--- src/rtl/keypad_digit_entry.sv ---
// Keypad front end: 2-flop synchroniser, priority encoder, press/release debounce FSM
// and a BCD digit entry shift register. Define KEYPAD_MULTIKEY_REJECT_EN to reject chords.
module keypad_digit_entry #(
  parameter int NUM_KEYS        = 10,
  parameter int DIGITS          = 4,
  parameter int DEBOUNCE_CYCLES = 16
) (
  input  logic                          clk,
  input  logic                          rst_n,
  input  logic                          en,
  input  logic                          clear,
  input  logic [NUM_KEYS-1:0]           keys,
  output logic                          any_key,
  output logic                          key_valid,
  output logic [3:0]                    key_code,
  output logic [4*DIGITS-1:0]           digits,
  output logic [$clog2(DIGITS+1)-1:0]   count,
  output logic                          full,
  output logic                          overflow
);

  localparam int CW = $clog2(DIGITS + 1);
  localparam int DW = $clog2(DEBOUNCE_CYCLES + 1);
  localparam logic [CW-1:0] DIGITS_C = CW'(DIGITS);
  localparam logic [DW-1:0] CNT_LAST = DW'(DEBOUNCE_CYCLES - 1);
  localparam logic [DW-1:0] CNT_ONE  = DW'(1);

  typedef enum logic [2:0] {
    S_IDLE,
    S_DEBOUNCE,
    S_ACCEPT,
    S_HELD,
    S_RELEASE
  } state_e;

  state_e               state_q;
  logic [NUM_KEYS-1:0]  sync1_q, sync2_q;
  logic [DW-1:0]        cnt_q;
  logic [3:0]           cand_q;
  logic [3:0]           key_code_q;
  logic                 any_key_q, key_valid_q, overflow_q;
  logic [4*DIGITS-1:0]  digits_q, digits_d;
  logic [CW-1:0]        count_q, count_d;
  logic                 ovf_d;

  logic [3:0]           code;
  logic                 hit;
  logic                 multi;
  logic                 accept_fire;
  logic [4*DIGITS+3:0]  shift_ext;

  // Priority encoder: later (higher) indices overwrite earlier ones.
  always_comb begin
    // NOTE: every combinational output gets a default first so no latch is inferred.
    code = 4'd0;
    for (int i = 0; i < NUM_KEYS; i++) begin
      if (sync2_q[i]) code = 4'(i);
    end
  end

  assign hit = |sync2_q;

`ifdef KEYPAD_MULTIKEY_REJECT_EN
  assign multi = |(sync2_q & (sync2_q - 1'b1));
`else
  assign multi = 1'b0;
`endif

  assign accept_fire = en && (state_q == S_ACCEPT);
  assign shift_ext   = {digits_q, cand_q};

  // Entry action; clear takes priority over the shift but not over the key_valid pulse.
  always_comb begin
    digits_d = digits_q;
    count_d  = count_q;
    ovf_d    = 1'b0;
    if (accept_fire && cand_q <= 4'd9 && !(cand_q == 4'd0 && count_q == '0)) begin
      if (full) begin
        ovf_d = 1'b1;
      end else begin
        digits_d = shift_ext[4*DIGITS-1:0];
        count_d  = count_q + 1'b1;
      end
    end
    if (clear) begin
      digits_d = '0;
      count_d  = '0;
    end
  end

  always_ff @(posedge clk or negedge rst_n) begin
    if (!rst_n) begin
      state_q     <= S_IDLE;
      sync1_q     <= '0;
      sync2_q     <= '0;
      cnt_q       <= '0;
      cand_q      <= 4'd0;
      key_code_q  <= 4'd0;
      any_key_q   <= 1'b0;
      key_valid_q <= 1'b0;
      overflow_q  <= 1'b0;
      digits_q    <= '0;
      count_q     <= '0;
    end else begin
      // NOTE: sequential state uses non-blocking assignments so every flop samples pre-edge values.
      sync1_q     <= keys;
      sync2_q     <= sync1_q;
      any_key_q   <= hit;
      key_valid_q <= 1'b0;
      overflow_q  <= 1'b0;
      digits_q    <= digits_d;
      count_q     <= count_d;

      if (!en) begin
        state_q <= S_IDLE;
        cnt_q   <= '0;
      end else begin
        unique case (state_q)
          S_IDLE: begin
            if (hit) begin
              cand_q  <= code;
              cnt_q   <= CNT_ONE;
              state_q <= (DEBOUNCE_CYCLES == 1) ? S_ACCEPT : S_DEBOUNCE;
            end
          end
          S_DEBOUNCE: begin
            if (!hit || multi) begin
              state_q <= S_IDLE;
              cnt_q   <= '0;
            end else if (code != cand_q) begin
              cand_q <= code;
              cnt_q  <= CNT_ONE;
            end else begin
              cnt_q <= cnt_q + 1'b1;
              if (cnt_q >= CNT_LAST) state_q <= S_ACCEPT;
            end
          end
          S_ACCEPT: begin
            key_valid_q <= 1'b1;
            key_code_q  <= cand_q;
            overflow_q  <= ovf_d;
            cnt_q       <= '0;
            state_q     <= S_HELD;
          end
          S_HELD: begin
            if (!hit) begin
              cnt_q   <= CNT_ONE;
              state_q <= (DEBOUNCE_CYCLES == 1) ? S_IDLE : S_RELEASE;
            end
          end
          S_RELEASE: begin
            if (hit) begin
              cnt_q   <= '0;
              state_q <= S_HELD;
            end else if (cnt_q >= CNT_LAST) begin
              cnt_q   <= '0;
              state_q <= S_IDLE;
            end else begin
              cnt_q <= cnt_q + 1'b1;
            end
          end
          default: begin
            state_q <= S_IDLE;
            cnt_q   <= '0;
          end
        endcase
      end
    end
  end

  assign any_key   = any_key_q;
  assign key_valid = key_valid_q;
  assign key_code  = key_code_q;
  assign digits    = digits_q;
  assign count     = count_q;
  assign full      = (count_q == DIGITS_C);
  assign overflow  = overflow_q;

endmodule
--- config.mk ---
export PLATFORM = ihp-sg13g2
export DESIGN_NAME = keypad_digit_entry
export DESIGN_NICKNAME = d
export VERILOG_FILES = /design/src/rtl/keypad_digit_entry.sv
export SDC_FILE = /design/constraint.sdc
export NUM_CORES = 1
export LEC_CHECK = 0
export ABC_AREA = 1
export BUFFER_PORTS_ARGS = -buffer_cell sg13g2_buf_1
export CAP_MARGIN = 15
export CORE_MARGIN = 17
export CORE_UTILIZATION = 30
export CTS_CLUSTER_SIZE = 6
export DETAILED_ROUTE_END_ITERATION = 7
export GPL_ROUTABILITY_DRIVEN = 0
export SKIP_CTS_REPAIR_TIMING = 1
export SYNTH_ARGS = -nofsm -noshare
export SYNTH_HDL_FRONTEND = slang
export SYNTH_SLANG_ARGS = --single-unit
export TNS_END_PERCENT = 50
--- constraint.sdc ---
create_clock -name clk -period 1.33 [get_ports clk]
set_clock_uncertainty 0.15 [all_clocks]
set_input_delay 0.266 -clock clk [delete_from_list [all_inputs] [get_ports clk]]
set_output_delay 0.266 -clock clk [all_outputs]
set_load 0.005 [all_outputs]
--- ihp-sg13g2_excerpts/config.mk ---
# Some lines of ihp-sg13g2/config.mk
# The design's config.mk overrides what is set with ?=.
export DONT_USE_CELLS += \
sg13g2_lgcp_1 \
sg13g2_sighold \
sg13g2_slgcp_1 \
sg13g2_dfrbp_2
export MIN_ROUTING_LAYER    ?= Metal2
export MAX_ROUTING_LAYER    ?= Metal5
--- ihp-sg13g2_excerpts/tech.lef ---
# Some lines of ihp-sg13g2/lef/sg13g2_tech.lef
LAYER Metal2
  TYPE ROUTING ;
  DIRECTION VERTICAL ;
  PITCH 0.48 ;
  WIDTH 0.20 ;
END Metal2
LAYER Metal3
  TYPE ROUTING ;
  DIRECTION HORIZONTAL ;
  PITCH 0.42 ;
  WIDTH 0.20 ;
END Metal3
LAYER Metal4
  TYPE ROUTING ;
  DIRECTION VERTICAL ;
  PITCH 0.48 ;
  WIDTH 0.20 ;
END Metal4
LAYER Metal5
  TYPE ROUTING ;
  DIRECTION HORIZONTAL ;
  PITCH 0.42 ;
  WIDTH 0.20 ;
END Metal5
# Some lines of ihp-sg13g2/lef/sg13g2_stdcell.lef
SITE CoreSite
  CLASS CORE ;
  SIZE 0.48 BY 3.78 ;
END CoreSite
--- ihp-sg13g2_excerpts/setRC.tcl ---
# Some lines of ihp-sg13g2/setRC.tcl
# Resistance in kohm and capacitance in pF, per um of wire. Final timing uses extracted values instead.
set_layer_rc -layer Metal2 -resistance 2.53519E-03 -capacitance 1.69121E-04
set_layer_rc -layer Metal3 -resistance 1.54329E-03 -capacitance 1.82832E-04
set_layer_rc -layer Metal4 -resistance 6.31424E-04 -capacitance 1.66454E-04
set_layer_rc -layer Metal5 -resistance 6.84051E-04 -capacitance 8.57431E-05
set_wire_rc -signal -resistance 2.07259E-03 -capacitance 1.73072E-04
set_wire_rc -clock -resistance 2.48603E-03 -capacitance 1.44812E-04
--- ihp-sg13g2_excerpts/cells.lib ---
/* An excerpt, not the whole library; the values are those that the flow read. It holds, for a
   selection of cell families, the type with the most instances after synthesis of the first run.
   Some cells of the worst setup path after layout of the first run are included. Delay tables are
   given for some arcs of that path, cut to the rows and columns near its slews and loads. Further
   tables are examples, with their first few index points only. Other cells, attributes and tables
   are omitted. */
/* ihp-sg13g2/lib/sg13g2_stdcell_typ_1p20V_25C.lib */
library (sg13g2_stdcell_typ_1p20V_25C) {
  delay_model : table_lookup;
  capacitive_load_unit (1,pf);
  leakage_power_unit : "1pW";
  time_unit : "1ns";
  voltage_unit : "1V";
  nom_temperature : 25;
  nom_voltage : 1.2;
  operating_conditions (sg13g2_stdcell_typ_1p20V_25C) {
    process : 1;
    temperature : 25;
    voltage : 1.2;
  }
  lu_table_template (TIMING_DELAY_7x7ds1) {
    variable_1 : input_net_transition;
    variable_2 : total_output_net_capacitance;
  }
  power_lut_template (passive_POWER_7x1ds1) {
    variable_1 : input_transition_time;
  }
  cell (sg13g2_buf_4) {
    area : 14.5152;
    pin (X) {
      direction : "output";
      function : "A";
      max_capacitance : 1.2;
      timing () {
        related_pin : "A";
        timing_sense : positive_unate;
        timing_type : combinational;
        cell_rise (TIMING_DELAY_7x7ds1) {
          index_1 ("0.0186, 0.0966");
          index_2 ("0.001, 0.0936, 0.156");
          values ( \
            "0.0708627, 0.146472, 0.190494", \
            "0.112562, 0.189354, 0.233147" \
          );
        }
      }
    }
    pin (A) {
      direction : "input";
      capacitance : 0.00370215;
    }
  }
  cell (sg13g2_dfrbpq_1) {
    area : 48.9888;
    cell_leakage_power : 510.516;
    pin (Q) {
      direction : "output";
      function : "IQ";
      max_capacitance : 0.3;
    }
    pin (CLK) {
      direction : "input";
      capacitance : 0.00276968;
      internal_power () {
        rise_power (passive_POWER_7x1ds1) {
          index_1 ("0.0186, 0.0966, 0.174");
          values ( \
            "0.0110468, 0.0106605, 0.0106869" \
          );
        }
      }
    }
    pin (D) {
      direction : "input";
      capacitance : 0.00141962;
    }
    pin (RESET_B) {
      direction : "input";
      capacitance : 0.00508666;
    }
    ff (IQ,IQN) {
      clear : "RESET_B'";
      clocked_on : "CLK";
      next_state : "D";
    }
  }
  cell (sg13g2_dfrbpq_2) {
    area : 50.8032;
    pin (Q) {
      direction : "output";
      function : "IQ";
      max_capacitance : 0.6;
      timing () {
        related_pin : "CLK";
        timing_sense : non_unate;
        timing_type : rising_edge;
        cell_fall (TIMING_DELAY_7x7ds1) {
          index_1 ("0.0186, 0.0966");
          index_2 ("0.001, 0.0468, 0.078");
          values ( \
            "0.166796, 0.229169, 0.264228", \
            "0.204373, 0.266674, 0.301771" \
          );
        }
      }
    }
    pin (CLK) {
      direction : "input";
      capacitance : 0.00277906;
    }
    pin (D) {
      direction : "input";
      capacitance : 0.00142328;
    }
    pin (RESET_B) {
      direction : "input";
      capacitance : 0.00513072;
    }
    ff (IQ,IQN) {
      clear : "RESET_B'";
      clocked_on : "CLK";
      next_state : "D";
    }
  }
  cell (sg13g2_inv_1) {
    area : 5.4432;
    cell_leakage_power : 63.0032;
    pin (Y) {
      direction : "output";
      function : "!(A)";
      max_capacitance : 0.3;
    }
    pin (A) {
      direction : "input";
      capacitance : 0.00286745;
    }
  }
  cell (sg13g2_inv_8) {
    area : 18.144;
    pin (Y) {
      direction : "output";
      function : "!(A)";
      max_capacitance : 2.4;
      timing () {
        related_pin : "A";
        timing_sense : negative_unate;
        timing_type : combinational;
        cell_rise (TIMING_DELAY_7x7ds1) {
          index_1 ("0.0186, 0.0966");
          index_2 ("0.001, 0.1872");
          values ( \
            "0.0163317, 0.0846279", \
            "0.0300496, 0.127015" \
          );
        }
      }
    }
    pin (A) {
      direction : "input";
      capacitance : 0.0224507;
    }
  }
  cell (sg13g2_nand2_1) {
    area : 7.2576;
    cell_leakage_power : 81.2456;
    pin (Y) {
      direction : "output";
      function : "!(A*B)";
      max_capacitance : 0.3;
    }
    pin (A) {
      direction : "input";
      capacitance : 0.00288593;
    }
    pin (B) {
      direction : "input";
      capacitance : 0.00297812;
    }
  }
  cell (sg13g2_nand2_2) {
    area : 10.8864;
    pin (Y) {
      direction : "output";
      function : "!(A*B)";
      max_capacitance : 0.6;
      timing () {
        related_pin : "A";
        timing_sense : negative_unate;
        timing_type : combinational;
        cell_fall (TIMING_DELAY_7x7ds1) {
          index_1 ("0.0186, 0.0966");
          index_2 ("0.001, 0.0468");
          values ( \
            "0.027759, 0.128487", \
            "0.0486642, 0.169885" \
          );
        }
      }
    }
    pin (A) {
      direction : "input";
      capacitance : 0.00559162;
    }
    pin (B) {
      direction : "input";
      capacitance : 0.00571313;
    }
  }
  cell (sg13g2_nor2_2) {
    area : 10.8864;
    pin (Y) {
      direction : "output";
      function : "!(A+B)";
      max_capacitance : 0.3;
      timing () {
        related_pin : "B";
        timing_sense : negative_unate;
        timing_type : combinational;
        cell_rise (TIMING_DELAY_7x7ds1) {
          index_1 ("0.0186, 0.0966, 0.174");
          index_2 ("0.001, 0.0234");
          values ( \
            "0.0310609, 0.0993172", \
            "0.0515849, 0.133242", \
            "0.062146, 0.161613" \
          );
        }
      }
    }
    pin (A) {
      direction : "input";
      capacitance : 0.00580332;
    }
    pin (B) {
      direction : "input";
      capacitance : 0.00560432;
    }
  }
  cell (sg13g2_o21ai_1) {
    area : 9.072;
    pin (Y) {
      direction : "output";
      function : "!((A1+A2)*B1)";
      max_capacitance : 0.3;
      timing () {
        related_pin : "A2";
        timing_sense : negative_unate;
        timing_type : combinational;
        cell_rise (TIMING_DELAY_7x7ds1) {
          index_1 ("0.0186, 0.0966, 0.174");
          index_2 ("0.001, 0.0234");
          values ( \
            "0.0584838, 0.216364", \
            "0.0878974, 0.251992", \
            "0.108542, 0.286795" \
          );
        }
      }
    }
    pin (A1) {
      direction : "input";
      capacitance : 0.00337155;
    }
    pin (A2) {
      direction : "input";
      capacitance : 0.0033406;
    }
    pin (B1) {
      direction : "input";
      capacitance : 0.00320963;
    }
  }
}
Use of the excerpt's cells after synthesis of the first run
Cells by type: dfrbpq_1 (number 58, total area 2841.4 um2); nand2_1 (number 56, total area 406.4 um2); inv_1 (number 31, total area 168.7 um2); o21ai_1 (number 26, total area 235.9 um2); nand2_2 (number 5, total area 54.4 um2); buf_4 (number 3, total area 43.5 um2); nor2_2 (number 2, total area 21.8 um2); inv_8 (number 1, total area 18.1 um2); other types (18) (number 60, total area 587.8 um2); all cells (number 242, total area 4378.1 um2).

Slew, load and delay along the final worst setup path of the first run
Loads are pin plus wire capacitance. Wire resistance can move a delay away from a plain table lookup.

Kind: reg2reg. Launch clock arrival: 0.3274 ns.

Arcs: dfrbpq_2 (pins CLK to Q, edge in and out rise to fall, wire delay to the input 0.0000 ns, input transition 0.0303 ns, fanout 1, output load 0.0227 pF, cell delay 0.2018 ns); inv_8 (pins A to Y, edge in and out fall to rise, wire delay to the input 0.0001 ns, input transition 0.0472 ns, fanout 2, output load 0.0092 pF, cell delay 0.0248 ns); nand2_2 (pins A to Y, edge in and out rise to fall, wire delay to the input 0.0001 ns, input transition 0.0176 ns, fanout 2, output load 0.0130 pF, cell delay 0.0538 ns); buf_1 (pins A to X, edge in and out fall to fall, wire delay to the input 0.0001 ns, input transition 0.0487 ns, fanout 1, output load 0.0035 pF, cell delay 0.0715 ns); buf_2 (pins A to X, edge in and out fall to fall, wire delay to the input 0.0000 ns, input transition 0.0219 ns, fanout 5, output load 0.0278 pF, cell delay 0.0984 ns); o21ai_1 (pins A2 to Y, edge in and out fall to rise, wire delay to the input 0.0004 ns, input transition 0.0544 ns, fanout 1, output load 0.0064 pF, cell delay 0.1107 ns); nand3_1 (pins B to Y, edge in and out rise to fall, wire delay to the input 0.0001 ns, input transition 0.0999 ns, fanout 1, output load 0.0060 pF, cell delay 0.1119 ns); nor2_2 (pins B to Y, edge in and out fall to rise, wire delay to the input 0.0000 ns, input transition 0.0782 ns, fanout 2, output load 0.0097 pF, cell delay 0.0771 ns); nand2_1 (pins B to Y, edge in and out rise to fall, wire delay to the input 0.0001 ns, input transition 0.0648 ns, fanout 1, output load 0.0065 pF, cell delay 0.0741 ns); nand2_2 (pins B to Y, edge in and out fall to rise, wire delay to the input 0.0000 ns, input transition 0.0517 ns, fanout 6, output load 0.0298 pF, cell delay 0.0810 ns); buf_4 (pins A to X, edge in and out rise to rise, wire delay to the input 0.0002 ns, input transition 0.0759 ns, fanout 3, output load 0.0121 pF, cell delay 0.1106 ns); nand3_1 (pins A to Y, edge in and out rise to fall, wire delay to the input 0.0001 ns, input transition 0.0315 ns, fanout 1, output load 0.0044 pF, cell delay 0.0691 ns); nand2_1 (pins B to Y, edge in and out fall to rise, wire delay to the input 0.0000 ns, input transition 0.0661 ns, fanout 1, output load 0.0020 pF, cell delay 0.0454 ns).

Data arrival time: 1.4593 ns. Required time: 1.3929 ns. Path slack: -0.0664 ns.

==> reports/qor.txt, run 1 <==
Layout Nets = 387
worst-margin pin slew = 0.196 ns
Hold Path Class = reg -> reg
global-route wire length before repair = 11400 um
core area = 14100 um^2
number of diodes = 0
CP Class = reg -> reg
setup slack after layout = -0.0664 ns
Area growth, synth to finish = 33.7%
CP max stage delay = 0.20 ns
detailed-router iteration count before antenna repair = 4
area share of the largest cell type after synthesis = 0.649
clock latency on the worst-skew pair = 0.33 ns
grt ovf = 0
most instantiated cells after synthesis = dfrbpq_1 (58), nand2_1 (56), inv_1 (31)
synthesized area per cell = 18.1 um^2
largest net degree at the start of global routing = 17
hold path depth = 0
Crit Path Max Fanout = 6
die width = 155 um
sequential area share after synthesis = 0.649
TritonCTS Buffers = 17
Worst slew margin = 0.922
vias in the first global route = 1929
Slew Limit Fails = 0
Crit. End Element = register
FF-to-FF End = cand_q[3]
Die Area = 24000 um^2
Syn Inst Count = 242
n_taps = 0
CTS tree = built
CTS Buffer Depth = 2
Final Hold Fails = 0
Detailed Place HPWL = 5450 um
slowest library cell on the worst path = dfrbpq_2
Rows = 31
CP startpoint = sync2_q[8]
post-route ant nets = 0
Final period util = 1.05
RSZ-0062 raised after global routing = true
Max rail drop VDD = 14.9 mV
status = finished with violations
Port Buffers = 40
critical path arrival = 1.46 ns
Worst R2R Path Depth = 12
root buf cell = buf_4
min Tclk post-route = 1.40 ns
Via density = 5.18
Setup Viol. Count Final = 10
initial antenna violation count = 0
pre-CTS WS = -0.150 ns
Distinct cells, synth = 26
CTS Sinks = 58
critical path startpoint category = register
failing checks = fanout limit, setup timing
Max Clk Rate = 716 MHz
reg2reg start = sync2_q[8]
final WL = 7280 um
reg-to-reg slack, setup = -0.07 ns
Max Cap Viol = 0
Area contributors post-synth = dfrbpq_1 (65%), nand2_1 (9.3%), o21ai_1 (5.4%), nand3_1 (4.1%), inv_1 (3.9%)
Total Power = 4.88 mW
count leader, synth = dfrbpq_1
P_leak = 548 nW
Power Density = 834 nW/um^2
number of placed I/O pins = 41
Worst Setup EP = cand_q[3]
Yosys warnings = 1
First DRT Iteration DRCs = 95
Residual DRC = 0
#FFs+latches synth = 58
wire per inst = 19.3 um
initial core utilization = 0.310
layout cell share with drive strength beyond 1 = 0.199
Synthesized Nets = 256
via count = 1951
H-tree depth = 4
CP Data Required Time = 1.39 ns
Clk pin slew, worst setup/hold paths = 0.03 ns
gr usage total = 0.0430
Synth Cell Area = 4380 um^2
Critical Path, Cell by Cell = inv_8, nand2_2, buf_1, buf_2, o21ai_1, nand3_1, nor2_2, nand2_1, nand2_2, buf_4, nand3_1, nand2_1
cell taking the most area after synthesis = dfrbpq_1
max-fanout violation count = 1
ys flop type = dfrbpq_1
DIE HEIGHT = 155 um
## worst max-delay path, delay by kind of cell (launching register included)
kind | cells | cell delay, ns
AND/OR/NAND/NOR | 7 | 0.51
buffers and inverters | 4 | 0.30
flip-flops | 1 | 0.20
AO/OA/AOI/OAI | 1 | 0.11
## how the worst min path moves through the flow
stage | start | to | slack (ns)
after floorplan | sync1_q[0] | sync2_q[0] | 0.03
after global placement | sync1_q[8] | sync2_q[8] | 0.03
after detailed placement | sync1_q[0] | sync2_q[0] | 0.03
after CTS | keys[3] | sync1_q[3] | -0.15
after global routing | sync1_q[3] | sync2_q[3] | 0.05
final | sync1_q[6] | sync2_q[6] | 0.04
## metrics by stage
step / hold WS, ns / cell area (um^2) / utilization / std cells / setup TNS, ns
2_1_floorplan: 0.0336 / 4400 / - / 242 / -0.0936
3_3_place_gp: 0.0340 / 5060 / 0.359 / 332 / -2.70
3_5_place_dp: 0.0342 / 5060 / 0.359 / 332 / -3.17
4_1_cts: -0.152 / 5490 / 0.389 / 355 / -0.720
5_1_grt: 0.0451 / 5850 / 0.415 / 377 / -1.48
6_report: 0.0421 / 5850 / 0.415 / 377 / -0.440
## flip-flops by register name, indices dropped and copies added (netlist names)
signal / flops
sync1_q: 10
cand_q: 4
digits: 16
overflow: 1
state_q: 3
key_valid: 1
cnt_q: 5
key_code: 4
any_key: 1
sync2_q: 10
count: 3
## layout by cell type (no fill, tap or decap), drive strengths merged
master	netlist	routed
nand2b	2	2
o21ai	26	26
nor2	10	10
buf	3	122
a22oi	1	1
nand2	61	61
dlygate4sd3	0	10
nor4	3	3
nand4	2	2
a21oi	8	8
dfrbpq	58	58
xor2	1	1
nor3	5	5
and2	1	1
nand3	20	20
inv	35	41
xnor2	3	3
nor2b	3	3
## power breakdown
group | switching, mW | total (mW) | internal [mW]
clock network | 0.506 | 1.42 | 0.918
registers | 0.100 | 2.74 | 2.64
logic | 0.403 | 0.722 | 0.319
total | 1.01 | 4.88 | 3.87
## area by class of cell
class,instances,area (um^2)
Clock buffer,17,392
Timing Repair Buffer,115,994
Sequential cell,58,2850
Multi-Input combinational cell,146,1340
Fill cell,883,8260
Inverter,35,240
Clock inverter,6,32.7
## metal layers
| metal | vias up | global-route usage | share of wire | routed length (um) |
|---|---|---|---|---|
| Metal5 | - | 0 | 0 | 0 |
| Metal4 | 0 | 0 | 0.0071 | 52 |
| Metal3 | 12 | 0.0711 | 0.43 | 3130 |
| Metal2 | 839 | 0.104 | 0.56 | 4110 |
| Metal1 | 1100 | - | - | - |
## cells by family after synthesis
kind of cell    share of synthesized area
compound gates                     0.0729
flops                               0.649
buf+inv                            0.0584
xor+xnor                           0.0133
simple gates                        0.206
No activity file was read; power rests on OpenSTA's default activity.
==> run 2, diff against run 1 <==
PLACE_DENSITY_LB_ADDON = 0.1   (was unset)
==> run 2 against run 1 <==
  * The flow still finishes with violations (fanout limit, setup timing)
  * Register-to-register slack hardly changed
  * Fmax grew 0.29%
  * Routed wire length grew 6.0%
  * Count of clock-buffer cells in the layout unchanged
  * Hold slack got worse by 0.0029 ns
  * Combinational power rose by 16%
  * Sequential share of layout area is 1.8 points lower
  * Core utilization rose by 1.6 points
  * Global-route usage increased by 0.47 points
  * Setup slack better by 0.0041 ns
  * Non-clock buffer count up 13
  * Critical path type unchanged
  * Largest cell class unchanged
==> reports/qor.txt, run 2 (synthesis gave the netlist of run 1 again) <==
H-tree depth = 4
Detailed Place HPWL = 5760 um
Fillers = 897
Non-Filler Instances = 390
Max Cap Viol = 0
post-layout util = 0.431
gr usage total = 0.0477
post-route ant nets = 0
DIE HEIGHT = 155 um
Metal4 global-route usage = 0
Logic pwr share = 0.168
slowest library cell on the worst path = nor4_2
Crit. End Element = register
Setup Viol. Count Final = 12
CTS Sinks = 58
Residual DRC = 0
wire per inst = 19.8 um
root buf cell = buf_4
most frequent cells in the layout = buf_1 (96), dfrbpq_1 (52), nand2_1 (37)
Crit Path Max Fanout = 5
min Tclk post-route = 1.39 ns
Total Power = 5.01 mW
CP most frequent cell = nand2_2
initial core utilization = 0.310
layout cell share with drive strength beyond 1 = 0.264
core area = 14100 um^2
vias in the first global route = 2038
Die Area = 24000 um^2
Clk pwr share = 0.287
via count = 1972
Slew Limit Fails = 0
placed cell count = 337
grt ovf = 0
largest net degree at the start of global routing = 17
die width = 155 um
CP Class = reg -> reg
Max rail drop VDD = 8.93 mV
sw frac = 0.212
Hold Path Class = reg -> reg
worst-margin pin slew = 0.232 ns
reg-to-reg slack, setup = -0.06 ns
critical path startpoint category = register
max-fanout violation count = 1
Final period util = 1.05
P_leak = 533 nW
most common cell after layout, fill and taps aside = buf_1
Layout Nets = 400
detailed-router iteration count before antenna repair = 4
Area growth, synth to finish = 38.9%
Power Density = 824 nW/um^2
CP Data Required Time = 1.39 ns
Max Clk Rate = 718 MHz
Placed Area = 5120 um^2
sequential group share of total power = 0.545
n_taps = 0
Worst slew margin = 0.907
failing checks = fanout limit, setup timing
global-route wire length before repair = 12500 um
RSZ-0062 raised after global routing = true
number of placed I/O pins = 41
clock latency on the worst-skew pair = 0.33 ns
critical path arrival = 1.46 ns
Final Hold Fails = 0
initial antenna violation count = 0
Final Cell Area = 6080 um^2
Critical Path, Cell by Cell = inv_2, nand2_2, nor4_2, nand2_2, buf_2, nand2_2, buf_8, inv_4, nand2_2, buf_1, nand3_1, nand2_1
Port Buffers = 40
Metal3 Track Usage GR = 0.0800
First DRT Iteration DRCs = 86
number of diodes = 0
Clk pin slew, worst setup/hold paths = 0.03 ns
grt peak-use layer = Metal2
cell internal pwr = 3.95 mW
CP max stage delay = 0.19 ns
Metal2 GRT Util = 0.114
max FFs per register = 16
final WL = 7720 um
Psw = 1.06 mW
TritonCTS Buffers = 17
CTS tree = built
Via density = 5.06
setup slack after layout = -0.0623 ns
CTS Buffer Depth = 2
Rows = 31
status = finished with violations
## run 2: cell count changes in the layout (fill, tap and decap cells not counted), sizes merged
cell  previous run  this run
buf            122       135
## run 2: power by group through the flow
stage	logic, mW	clock network, mW	registers [mW]
after detailed placement	0.685	0	2.74
after floorplan	0.392	0	2.72
after global routing	0.948	1.56	2.75
after CTS	0.689	1.48	2.72
final	0.840	1.44	2.73
after global placement	0.677	0	2.74
## run 2: worst max-delay path, delay by kind of cell (launching register included)
family | cells | cell delay (ns)
buffers and inverters | 5 | 0.34
AND/OR/NAND/NOR | 7 | 0.61
flip-flops | 1 | 0.17
## run 2: cell type report
| type | instances | area [um^2] | area share |
|---|---|---|---|
| clock buffer | 17 | 392 | 0.0644 |
| clock inverter | 6 | 32.7 | 0.00537 |
| inverter | 35 | 256 | 0.0421 |
| multi-input combinational | 146 | 1410 | 0.232 |
| sequential | 58 | 2850 | 0.469 |
| timing repair buffer | 128 | 1140 | 0.187 |
## run 2: path summary, 6_finish.rpt
| check | startpoint | end | cells after the start |
|---|---|---|---|
| max | sync2_q[2] | cand_q[1] | 12 |
| max reg2reg | sync2_q[2] | cand_q[1] | 12 |
| min | sync1_q[7] | sync2_q[7] | 0 |
| max in group asynchronous | rst_n | digits[10] | 2 |
| min in group asynchronous | rst_n | cand_q[2] | 2 |
| min reg2reg | sync1_q[7] | sync2_q[7] | 0 |
## run 2: metrics by stage
| step | hold WS (ns) | setup TNS [ns] | setup slack, ns |
|---|---|---|---|
| after floorplan | 0.0336 | -0.0936 | -0.0126 |
| after global placement | 0.0347 | -3.16 | -0.139 |
| after detailed placement | 0.0342 | -3.62 | -0.170 |
| after CTS | -0.154 | -1.10 | -0.128 |
| after global routing | 0.0453 | -2.23 | -0.192 |
| final | 0.0392 | -0.470 | -0.0623 |
## run 2: layer usage
metal   wire (um)  vias to the layer above
Metal2       4170                      845
Metal1          -                     1121
Metal3       3540                        6
Metal4         19                        0
Metal5          0                        -
